<file path="src/rtl/alu_pkg.sv">
// alu_pkg: ALU opcodes, datapath width and response-slot states shared by the ALU arbiter.
package alu_pkg;
    localparam int DATA_W = 32;
    localparam logic [2:0] ALU_ADD  = 3'b000;
    localparam logic [2:0] ALU_SUB  = 3'b001;
    localparam logic [2:0] ALU_SLTU = 3'b010;
    localparam logic [2:0] ALU_ORI1 = 3'b011;
    localparam logic [2:0] ALU_SLL  = 3'b100;
    localparam logic [2:0] ALU_OR   = 3'b101;
    localparam logic [2:0] ALU_AND  = 3'b110;
    localparam logic [2:0] ALU_SLT  = 3'b111;
    typedef enum logic {ST_IDLE, ST_HOLD} state_t;
endpackage

</file>
<file path="src/rtl/alu_share_arbiter_if.sv">
// alu_share_arbiter_if: two-requester valid/ready request bus plus the shared tagged response channel.
interface alu_share_arbiter_if;
    import alu_pkg::*;
    logic [1:0]        req_valid;
    logic [1:0]        req_ready;
    logic [DATA_W-1:0] req_a0, req_b0, req_a1, req_b1;
    logic [2:0]        req_op0, req_op1;
    logic              rsp_valid, rsp_ready, rsp_id, rsp_zero;
    logic [DATA_W-1:0] rsp_result;
    modport master (
        output req_valid, req_a0, req_b0, req_op0, req_a1, req_b1, req_op1, rsp_ready,
        input  req_ready, rsp_valid, rsp_id, rsp_result, rsp_zero
    );
    modport slave (
        input  req_valid, req_a0, req_b0, req_op0, req_a1, req_b1, req_op1, rsp_ready,
        output req_ready, rsp_valid, rsp_id, rsp_result, rsp_zero
    );
endinterface

</file>
<file path="src/rtl/alu_share_arbiter_alu.sv">
// alu_share_arbiter_alu: the existing combinational 32-bit ALU with Zero flag.
module alu_share_arbiter_alu
    import alu_pkg::*;
(
    input  logic [DATA_W-1:0] i_a,
    input  logic [DATA_W-1:0] i_b,
    input  logic [2:0]        i_op,
    output logic              o_zero,
    output logic [DATA_W-1:0] o_result
);
    always_comb begin
        o_result = '0;
        case (i_op)
            ALU_ADD:  o_result = i_a + i_b;
            ALU_SUB:  o_result = i_a - i_b;
            ALU_SLTU: o_result = {{(DATA_W-1){1'b0}}, i_a < i_b};
            ALU_ORI1: o_result = i_a | {{(DATA_W-1){1'b0}}, 1'b1};
            ALU_SLL:  o_result = i_b << i_a;
            ALU_OR:   o_result = i_a | i_b;
            ALU_AND:  o_result = i_a & i_b;
            ALU_SLT:  o_result = {{(DATA_W-1){1'b0}}, $signed(i_a) < $signed(i_b)};
            default:  o_result = '0;
        endcase
    end
    assign o_zero = (o_result == '0);
endmodule

</file>
<file path="src/rtl/alu_share_arbiter.sv">
// alu_share_arbiter: round-robin sharing of one ALU between two requesters,
// with a single registered response slot returned tagged by requester id.
module alu_share_arbiter
    import alu_pkg::*;
#(
    parameter logic RR_INIT = 1'b0
) (
    input  logic                i_clk,
    input  logic                i_rst,
    alu_share_arbiter_if.slave  io_bus,
    output logic [15:0]         o_ops_done
);
    state_t            r_state, w_next_state;
    logic              r_prio, r_id, r_zero;
    logic [DATA_W-1:0] r_result;
    logic [15:0]       r_ops_done;
    logic              w_slot_free, w_fire, w_win, w_zero;
    logic [1:0]        w_grant, w_ready;
    logic [DATA_W-1:0] w_a, w_b, w_result;
    logic [2:0]        w_op;

    assign w_slot_free = (r_state == ST_IDLE) | ((r_state == ST_HOLD) & io_bus.rsp_ready);
    assign w_grant     = (&io_bus.req_valid) ? (r_prio ? 2'b10 : 2'b01) : io_bus.req_valid;
    assign w_ready     = i_rst ? 2'b00 : (w_grant & {2{w_slot_free}});
    assign w_fire      = |w_ready;
    // Operand mux follows the grant, not ready, so it stays off the rsp_ready path.
    assign w_win = w_grant[1];
    assign w_a   = w_win ? io_bus.req_a1  : io_bus.req_a0;
    assign w_b   = w_win ? io_bus.req_b1  : io_bus.req_b0;
    assign w_op  = w_win ? io_bus.req_op1 : io_bus.req_op0;

    alu_share_arbiter_alu u_alu (
        .i_a      (w_a),
        .i_b      (w_b),
        .i_op     (w_op),
        .o_zero   (w_zero),
        .o_result (w_result)
    );

    always_ff @(posedge i_clk) begin
        r_state <= i_rst ? ST_IDLE : w_next_state;
    end

    always_comb begin
        w_next_state = w_fire ? ST_HOLD : (io_bus.rsp_ready ? ST_IDLE : r_state);
    end

    always_ff @(posedge i_clk) begin
        if (i_rst) begin
            r_prio     <= RR_INIT;
            r_id       <= 1'b0;
            r_zero     <= 1'b0;
            r_result   <= '0;
            r_ops_done <= '0;
        end else if (w_fire) begin
            r_prio     <= ~w_win;
            r_id       <= w_win;
            r_zero     <= w_zero;
            r_result   <= w_result;
            r_ops_done <= r_ops_done + 16'd1;
        end
    end

    assign io_bus.req_ready  = w_ready;
    assign io_bus.rsp_valid  = (r_state == ST_HOLD);
    assign io_bus.rsp_id     = r_id;
    assign io_bus.rsp_result = r_result;
    assign io_bus.rsp_zero   = r_zero;
    assign o_ops_done        = r_ops_done;
endmodule

</file>
<file path="src/flat_wrapper.sv">
// flat-port wrapper written by rule: the top's interface ports become plain ports
module alu_share_arbiter_flat import alu_pkg::*;
#(
    parameter logic RR_INIT = 1'b0
)
  (i_clk, i_rst, o_ops_done, io_bus_req_valid, io_bus_req_a0, io_bus_req_b0, io_bus_req_op0, io_bus_req_a1, io_bus_req_b1, io_bus_req_op1, io_bus_rsp_ready, io_bus_req_ready, io_bus_rsp_valid, io_bus_rsp_id, io_bus_rsp_result, io_bus_rsp_zero);
  alu_share_arbiter_if io_bus_i ();
  input  logic i_clk;
  input  logic i_rst;
  output logic [15:0] o_ops_done;
  input wire logic [$bits(io_bus_i.req_valid)-1:0] io_bus_req_valid;
  input wire logic [$bits(io_bus_i.req_a0)-1:0] io_bus_req_a0;
  input wire logic [$bits(io_bus_i.req_b0)-1:0] io_bus_req_b0;
  input wire logic [$bits(io_bus_i.req_op0)-1:0] io_bus_req_op0;
  input wire logic [$bits(io_bus_i.req_a1)-1:0] io_bus_req_a1;
  input wire logic [$bits(io_bus_i.req_b1)-1:0] io_bus_req_b1;
  input wire logic [$bits(io_bus_i.req_op1)-1:0] io_bus_req_op1;
  input wire logic [$bits(io_bus_i.rsp_ready)-1:0] io_bus_rsp_ready;
  output wire logic [$bits(io_bus_i.req_ready)-1:0] io_bus_req_ready;
  output wire logic [$bits(io_bus_i.rsp_valid)-1:0] io_bus_rsp_valid;
  output wire logic [$bits(io_bus_i.rsp_id)-1:0] io_bus_rsp_id;
  output wire logic [$bits(io_bus_i.rsp_result)-1:0] io_bus_rsp_result;
  output wire logic [$bits(io_bus_i.rsp_zero)-1:0] io_bus_rsp_zero;
  assign io_bus_i.req_valid = io_bus_req_valid;
  assign io_bus_i.req_a0 = io_bus_req_a0;
  assign io_bus_i.req_b0 = io_bus_req_b0;
  assign io_bus_i.req_op0 = io_bus_req_op0;
  assign io_bus_i.req_a1 = io_bus_req_a1;
  assign io_bus_i.req_b1 = io_bus_req_b1;
  assign io_bus_i.req_op1 = io_bus_req_op1;
  assign io_bus_i.rsp_ready = io_bus_rsp_ready;
  assign io_bus_req_ready = io_bus_i.req_ready;
  assign io_bus_rsp_valid = io_bus_i.rsp_valid;
  assign io_bus_rsp_id = io_bus_i.rsp_id;
  assign io_bus_rsp_result = io_bus_i.rsp_result;
  assign io_bus_rsp_zero = io_bus_i.rsp_zero;
  alu_share_arbiter #(.RR_INIT(RR_INIT)) u_core (.i_clk(i_clk), .i_rst(i_rst), .io_bus(io_bus_i), .o_ops_done(o_ops_done));
endmodule
</file>
<file path="config.mk">
export PLATFORM = asap7
export DESIGN_NAME = alu_share_arbiter_flat
export DESIGN_NICKNAME = d
export VERILOG_FILES = /design/src/rtl/alu_pkg.sv /design/src/rtl/alu_share_arbiter_if.sv /design/src/rtl/alu_share_arbiter_alu.sv /design/src/rtl/alu_share_arbiter.sv /design/src/flat_wrapper.sv
export SDC_FILE = /design/constraint.sdc
export NUM_CORES = 1
export LEC_CHECK = 0
export BUFFER_PORTS_ARGS = -buffer_cell BUFx4_ASAP7_75t_R
export CORE_AREA = 1.2 1.2 27.5 27.7
export CORNER = TC
export CTS_BUF_LIST = BUFx4_ASAP7_75t_R BUFx8_ASAP7_75t_R BUFx16f_ASAP7_75t_R
export CTS_CLUSTER_DIAMETER = 10
export DETAILED_ROUTE_END_ITERATION = 16
export DIE_AREA = 0 0 28.7 28.9
export PLACE_DENSITY_LB_ADDON = 0.2
export SLEW_MARGIN = 20
export SYNTH_ARGS = -nofsm -noshare
export SYNTH_HDL_FRONTEND = slang
export SYNTH_SLANG_ARGS = --single-unit
</file>
<file path="constraint.sdc">
# times in ps, capacitances in fF
create_clock -name i_clk -period 953 [get_ports i_clk]
set_input_delay 95.3 -clock i_clk [delete_from_list [all_inputs] [get_ports i_clk]]
set_output_delay 95.3 -clock i_clk [all_outputs]
set_load 2 [all_outputs]
</file>
==> reports/results.ini, run 1 <==
[clock_network]
cts_buffers=5
cts-hold-fix-buffers=0
clock_sinks=52
clk_path_buf_depth=2
cts_resized=0
cts_tree=done
cts-root-buf=BUFx8
path_clk_slew_ps=21
cts.htree.levels=2
postCtsSetupBuffers=0
clk_latency_ps=51

[critical_path]
critical_path_arrival_ps=836
cp.required_ps=992
start_kind=flip-flop
max_stage_delay_ps=88
path_cells=NAND2x2 -> NAND2x1 -> BUFx6f -> OR4x1 -> AO22x1 -> BUFx3 -> OR2x2 -> AO21x1 -> OA211x2 -> AND4x1 -> AND5x1 -> AND5x1 -> AND5x1 -> AND5x1 -> AO33x2
cpMaxStageDelayCell=NAND2x1
cp_common_cell=AND5x1
end_kind=flip-flop
crit_type=reg2reg
critPathMaxFanout=62

[timing]
clock-skew-final_ps=2.86
finalSetupViolCount=0
fmax_ghz=1.25
fin_setup_tns_ps=0
worst_pin_slew_ps=215
rsz0062_at_grt=false
final_max_slew_viol_count=0
relSlewSlack=0.327
fin_ws_ps=156
finalHoldViolCount=0
min_period_ps=797
fin_crit_sh=0.836

[finish]
antennaDiodeCount=0
areaGrowthSynthToFinish_pct=8.42
nets=2099
layout_commonest_cell=BUFx4
fin_area_sq_um=222
drive_above_1_share=0.420
nFillCells=3426
final_cell_mix=BUFx4 (191), AO21x1 (184), INVx1 (142)

[synth]
synth_nets=2029
synth.distinct_cells=50
synth_top_area_frac=0.0786
yosysWarnings=1
yosys_register_bits=52
yosysTopAreaCell=AO21x1
synth_area_per_cell_sq_um=0.108
synthFlopType=DFFHQNx1
synthArstFlopShare=0
syn_area_sq_um=205
syn_inst=1888
synth_area_leaders=AO21x1 (7.9%), DFFHQNx1 (7.4%), OA211x2 (6.7%), OA21x2 (6.4%), AND3x1 (5.4%)
seq_area_frac_synth=0.0740

[die]
chipWidth_microns=28.7
die_h_microns=28.9
die_area_sq_um=829
core_sq_um=687
rows=97
num_io_pins=192
start_util=0.298

[route]
num_vias=20700
drtIter0Drc=632
vias_per_cell=9.40
drc_errors=0
dr.pass1.iters=4
wire_per_inst_microns=3.83
ant_nets=0
totalWireLength_microns=8430

[min_path]
hold_class=reg2reg

[placed_design]
pre_cts_slack_ps=133
dpl.hpwl_microns=6910
io_buffers=191
dpl-instance-area_sq_um=221
gp_routability_congestion=0.642

[grt]
grt_pass1_vias=17000
grt_max_degree=74
track_usage=0.116
grt_first_pass_wirelength_microns=11700
grt_overflow_total=0

[pwr]
p_per_area_mw_per_mm2=2260
peakVddDrop_v=0.00104
leakagePower_uw=0.183

[run_status]
status=finished clean

[run]
drv_cap=0

==> Yosys cell counts, types with 19 or more instances <==
cell type,n
BUFx3,34
XNOR2x2,33
NAND2x1,96
AOI21x1,42
OR3x1,88
AO22x1,23
MAJx2,45
DFFHQNx1,52
OA211x2,117
AND3x1,126
AO21x1,184
AO221x1,39
OR2x2,75
AND2x2,100
NOR2x1,50
AND4x1,56
INVx1,142
AOI211x1,22
OA21x2,129
BUFx2,99
OAI21x1,54
AO211x2,22
OR4x1,56
XOR2x2,35
AOI22x1,19
==> area by class of cell <==
cell class | instances | area (sq um) | share of cell area
Tap cell | 243 | 7.09 | 0.0319
Sequential cell | 52 | 15.2 | 0.0683
Inverter | 144 | 6.34 | 0.0286
Clock inverter | 2 | 0.190 | 0.000854
Clock buffer | 6 | 1.20 | 0.00538
Multi-Input combinational cell | 1540 | 170 | 0.767
Timing Repair Buffer | 215 | 21.7 | 0.0978
==> worst max-delay path, delay by kind of cell (launching register included) <==
family          cells  cell delay [ps]
buf+inv             2               89
flops               1               83
simple gates        9              426
compound gates      4              136
==> where the power goes <==
group	internal [uW]	switching (uW)
clock	26.3	24.5
combinational	167	212
sequential	70.7	1.91
==> per-stage QoR <==
stage | total power (uW) | hold WS [ps] | utilization | cells
after detailed placement | 448 | 64.1 | 0.321 | 2194
after global routing | 517 | 65.7 | 0.323 | 2202
after CTS | 498 | 64.3 | 0.323 | 2202
final | 502 | 65.7 | 0.323 | 2202
after floorplan | 375 | 58.4 | - | 1888
after global placement | 448 | 64.8 | 0.321 | 2194
==> path summary, 6_finish.rpt <==
| check | startpoint | end | slack (ps) | cells after the start |
|---|---|---|---|---|
| max | u_core.r_prio | u_core.io_bus.rsp_zero | 156 | 15 |
| min | u_core.io_bus.rsp_result[3] | u_core.io_bus.rsp_result[3] | 66 | 1 |
| max reg2reg | u_core.r_prio | u_core.io_bus.rsp_zero | 156 | 15 |
| min reg2reg | u_core.io_bus.rsp_result[3] | u_core.io_bus.rsp_result[3] | 66 | 1 |
==> sequential cells by signal (all words and copies together) (netlist names) <==
signal and count:
u_core.io_bus.rsp_valid 1, u_core.o_ops_done 16, u_core.io_bus.rsp_zero 1, u_core.io_bus.rsp_result 32, u_core.r_prio 1, u_core.io_bus.rsp_id 1
==> kinds of logic after synthesis <==
| group | Yosys count | share of synthesized area |
|---|---|---|
| compound gates | 726 | 0.428 |
| simple gates | 698 | 0.319 |
| buf+inv | 296 | 0.0941 |
| xor+xnor | 69 | 0.0541 |
| flops | 52 | 0.0740 |
| fa+ha+maj | 47 | 0.0308 |
==> metal layers <==
layer / part of all wire / track usage / wire (microns)
M2: 0.40 / 0.291 / 3360
M3: 0.43 / 0.210 / 3620
M4: 0.15 / 0.0504 / 1280
M5: 0.020 / 0.0163 / 169
M6: 0 / 0 / 0
M7: 0 / 0 / 0
(Power assumes the default switching activity.)
==> run 2: changes to the inputs <==
==> constraint.sdc (replaced) <==
# times in ps, capacitances in fF
create_clock -name i_clk -period 747 [get_ports i_clk]
set_input_delay 74.7 -clock i_clk [delete_from_list [all_inputs] [get_ports i_clk]]
set_output_delay 74.7 -clock i_clk [all_outputs]
set_load 2 [all_outputs]
==> run 2 against run 1 <==
  * Count of clock-buffer cells in the layout unchanged
  * Critical endpoint unchanged
  * Register-to-register slack lost 120 ps
  * Largest cell class unchanged
  * Worst hold slack worse by 19 ps
  * Die area unchanged
  * Design area grew 1.4%
  * Non-clock buffer count up 31
  * Worst setup slack got worse by 120 ps
  * Clock skew increased by 0.57 ps
==> reports/results.ini, run 2 (synthesis results as in run 1) <==
[run_status]
status=finished clean

[pwr]
peakVddDrop_v=0.00116
pwr-share-comb=0.759
switching_share=0.468
internal_power_uw=341
seqPwrFrac=0.145
p_switching_uw=300
p_per_area_mw_per_mm2=2850
power_uw=641
clkPwrFrac=0.096
leakagePower_uw=0.188

[die]
chipWidth_microns=28.7
die_h_microns=28.9
core_sq_um=687
start_util=0.298
die_area_sq_um=829
rows=97
num_io_pins=192

[run]
drv_cap=0

[route]
ant_nets=0
wire_per_inst_microns=3.73
dr_wl_m4_microns=1100
wl_m2_microns=3380
num_vias=20600
drtIter0Drc=584
dr.pass1.iters=4
drc_errors=0
routed-wl-m3_microns=3660
totalWireLength_microns=8340
vias_per_cell=9.24

[critical_path]
worstSetupStartpoint=u_core.r_prio
rr_worst_depth=13
r2r-end=u_core.io_bus.rsp_zero
worst-r2r-setup-slack_ps=32
critPathMaxFanout=26
start_kind=flip-flop
cp.required_ps=786
r2r-start=u_core.r_prio
critical_path_arrival_ps=754
end_kind=flip-flop
crit_type=reg2reg

[finish]
drive_above_1_share=0.429
areaGrowthSynthToFinish_pct=9.97
nets=2130
largest_register_ffs=32
antennaDiodeCount=0
layout_commonest_cell=BUFx4
final_cell_mix=BUFx4 (191), AO21x1 (184), INVx1 (142)

[grt]
grt_overflow_total=0
grt_max_degree=57
grt_first_pass_wirelength_microns=11500
track_usage=0.114
grt_pass1_vias=17100

[clock_network]
cts_tree=done
postCtsSetupBuffers=0
path_clk_slew_ps=20
clock_sinks=52
cts-root-buf=BUFx8
cts_buffers=5
cts_resized=0
cts-hold-fix-buffers=0
clk_latency_ps=51
cts.htree.levels=2
clk_path_buf_depth=2

[timing]
fin_ws_ps=31.7
finalHoldViolCount=0
min_period_ps=715
fin_setup_tns_ps=0
finalSetupViolCount=0
worst_pin_slew_ps=156
relSlewSlack=0.512
fmax_ghz=1.40
fin_crit_sh=0.958
clock-skew-final_ps=3.42
rsz0062_at_grt=false
final_max_slew_viol_count=0

[min_path]
min_from=i_rst
min_to=u_core.io_bus.rsp_result[8]
hold_path_depth=2
hold_class=in2reg

[placed_design]
io_buffers=191
pre_cts_slack_ps=34.2
gp_routability_congestion=0.642
dpl.hpwl_microns=6910

==> run 2: cell count changes in the layout (fill, tap and decap cells not counted), sizes merged <==
cell,previous run,this run
BUF,221,252
==> run 2: cell type report <==
type	instances	area (sq um)
inverter	144	6.34
multi-input combinational	1540	170
clock inverter	2	0.131
fill	3429	462
sequential	52	15.2
tap	243	7.09
timing repair buffer	246	24.9
clock buffer	6	1.20
==> run 2: metal layers <==
layer | track usage | share of wire | vias to the layer above
M4 | 0.0412 | 0.13 | 150
M3 | 0.212 | 0.44 | 1891
M1 | - | - | 7273
M5 | 0.0168 | 0.023 | 2
M2 | 0.287 | 0.40 | 11300
M7 | 0 | 0 | -
M6 | 0.000808 | 0.00072 | 0
==> run 2: worst max path at each step <==
| stage | slack, ps | cells past startpoint | endpoint |
|---|---|---|---|
| final | 32 | 13 | u_core.io_bus.rsp_zero |
| after global routing | 25 | 15 | u_core.io_bus.rsp_zero |
| after CTS | 52 | 15 | u_core.io_bus.rsp_zero |
| after detailed placement | 34 | 16 | u_core.io_bus.rsp_zero |
| after global placement | 38 | 16 | u_core.io_bus.rsp_zero |
| after floorplan | 57 | 19 | u_core.io_bus.rsp_zero |
==> run 2: power groups by stage <==
stage	combinational [uW]	sequential, uW	clock (uW)
global route	502	92.9	65.4
detailed placement	480	96.0	0
floorplan	382	95.7	0
finish	487	92.8	61.4
CTS	481	92.8	62.9
global placement	480	96.0	0
==> run 2: worst max-delay path, stage by stage, from the launching register on <==
cell and delay [ps]:
DFFHQNx1 81, NAND2x2 47, AND2x4 54, OR4x1 28, AO22x1 67, NOR2x1 93, OA211x2 76, OR3x1 31
AO222x2 42, AOI21x1 21, AND4x1 34, AND5x1 39, AND5x1 41, AO33x2 29
==> run 2: metrics by stage <==
step	cell area, sq um	util	cells	hold WS, ps
final	225	0.328	2233	46.5
after global routing	225	0.328	2233	45.6
after CTS	225	0.328	2233	46.3
after detailed placement	224	0.326	2225	64.7
after global placement	224	0.326	2225	66.9
after floorplan	205	-	1888	58.4
==> run 3: changes to the inputs <==
--- a/config.mk
+++ b/config.mk
@@ -12,7 +12,6 @@
 export CTS_CLUSTER_DIAMETER = 10
 export DETAILED_ROUTE_END_ITERATION = 16
 export DIE_AREA = 0 0 28.7 28.9
-export PLACE_DENSITY_LB_ADDON = 0.2
 export SLEW_MARGIN = 20
 export SYNTH_ARGS = -nofsm -noshare
 export SYNTH_HDL_FRONTEND = slang
==> run 3 against run 2 <==
  * Die area is the same
  * Via count is 1.8% higher
  * Global-route usage fell by 0.38 points
  * First-iteration DRC count up 15%
  * Flip-flop and latch count did not move
  * Power shrank 0.32%
  * Clock power shrank 1%
  * Clock skew rose by 1.3 ps
  * Combinational power is essentially flat
  * Design area is essentially flat
  * Register-to-register slack better by 17 ps
  * Largest cell class unchanged
  * Largest power group unchanged
==> reports/results.ini, run 3 (synthesis results as in run 1) <==
[placed_design]
dpl.hpwl_microns=6620
io_buffers=191
gp_routability_congestion=0.660
pre_cts_slack_ps=44.0
numPlacedInstances=2225

[timing]
fin_ws_ps=48.6
finalHoldViolCount=0
worst_pin_slew_ps=140
rsz0062_at_grt=false
fin_setup_tns_ps=0
final_max_slew_viol_count=0
finalSetupViolCount=0
fin_crit_sh=0.935
clock-skew-final_ps=4.77
relSlewSlack=0.564
min_period_ps=698
fmax_ghz=1.43

[critical_path]
critical_path_arrival_ps=739
path_cells=AND2x4 -> BUFx3 -> OR3x1 -> NAND2x2 -> OR2x2 -> BUFx3 -> OAI22x1 -> OAI21x1 -> OA211x2 -> AND4x1 -> AND5x1 -> AND5x1 -> AND5x1 -> AND5x1 -> AO33x2
critPathMaxFanout=34
path_depth=15
start_kind=flip-flop
cp.required_ps=788
end_kind=flip-flop
cp_common_cell=AND5x1
max_stage_delay_ps=74
rr_worst_depth=15
path_buf_inv=2
cpMaxStageDelayCell=DFFHQNx1
crit_type=reg2reg
path_delay_family=simple AND/OR/NAND/NOR gates

[finish]
final_cell_mix=BUFx4 (191), AO21x1 (184), INVx1 (142)
multiInputGateArea_sq_um=170
areaGrowthSynthToFinish_pct=9.92
register_area_sq_um=15.2
largest_register_ffs=32
fin_cells=2233
nets=2130
antennaDiodeCount=0
drive_above_1_share=0.429
layout_commonest_cell=BUFx4
nFillCells=3251
post-route-util=0.328

[route]
routed-wl-m3_microns=3430
vias_per_cell=9.40
wl_m2_microns=2960
wire_per_inst_microns=3.60
drtIter0Drc=670
dr.pass1.iters=4
drc_errors=0
totalWireLength_microns=8030
dr_wl_m4_microns=1410
num_vias=21000
ant_nets=0

[clock_network]
cts_tree=done
clk_path_buf_depth=2
clk_latency_ps=54
postCtsSetupBuffers=0
cts-root-buf=BUFx8
cts-hold-fix-buffers=0
clock_sinks=52
cts_resized=0
cts_buffers=5
path_clk_slew_ps=24
cts.htree.levels=2

[pwr]
p_per_area_mw_per_mm2=2840
leakagePower_uw=0.188
peakVddDrop_v=0.00103

[die]
die_area_sq_um=829
rows=97
num_io_pins=192
die_h_microns=28.9
chipWidth_microns=28.7
core_sq_um=687
start_util=0.298

[grt]
grt_pass1_vias=17200
grt_max_degree=66
track_usage=0.110
grt_first_pass_wirelength_microns=11200
grt_overflow_total=0

[min_path]
hold_class=in2reg
hold_path_depth=2

[run_status]
status=finished clean

[run]
drv_cap=0

[run 3: layer usage]
layer | track usage | share of wire
M6 | 0 | 0.00075
M5 | 0.0197 | 0.028
M3 | 0.199 | 0.43
M2 | 0.274 | 0.37
M4 | 0.0485 | 0.18
M7 | 0 | 0
[run 3: worst register-to-register path: stages (launching register included)]
cell and delay (ps):
DFFHQNx1 74, AND2x4 47, BUFx3 61, OR3x1 65
NAND2x2 48, OR2x2 45, BUFx3 40, OAI22x1 25
OAI21x1 17, OA211x2 33, AND4x1 33, AND5x1 40
AND5x1 43, AND5x1 43, AND5x1 41, AO33x2 30
[run 3: cell type report]
class | count | area share
multi-input combinational | 1540 | 0.757
timing repair buffer | 246 | 0.110
sequential | 52 | 0.0673
tap | 243 | 0.0315
inverter | 144 | 0.0282
clock buffer | 5 | 0.00389
clock inverter | 3 | 0.00233
[run 3: per-stage QoR]
stage / total power [uW] / area, sq um / hold WS (ps)
finish: 639 / 225 / 45.8
global route: 656 / 225 / 44.2
CTS: 632 / 225 / 42.8
detailed placement: 573 / 224 / 60.7
global placement: 571 / 224 / 61.8
floorplan: 478 / 205 / 58.4
[run 3: power by group]
part,switching (uW),internal [uW],total (uW)
registers,2.33,90.2,92.5
logic,269,217,486
clock network,34.8,25.8,60.5
[run 3: final timing paths]
path / startpoint / slack [ps] / to
min: i_rst / 46 / u_core.io_bus.rsp_result[7]
max reg2reg: u_core.r_prio / 49 / u_core.io_bus.rsp_zero
max: u_core.r_prio / 49 / u_core.io_bus.rsp_zero
min reg2reg: u_core.io_bus.rsp_result[3] / 62 / u_core.io_bus.rsp_result[3]
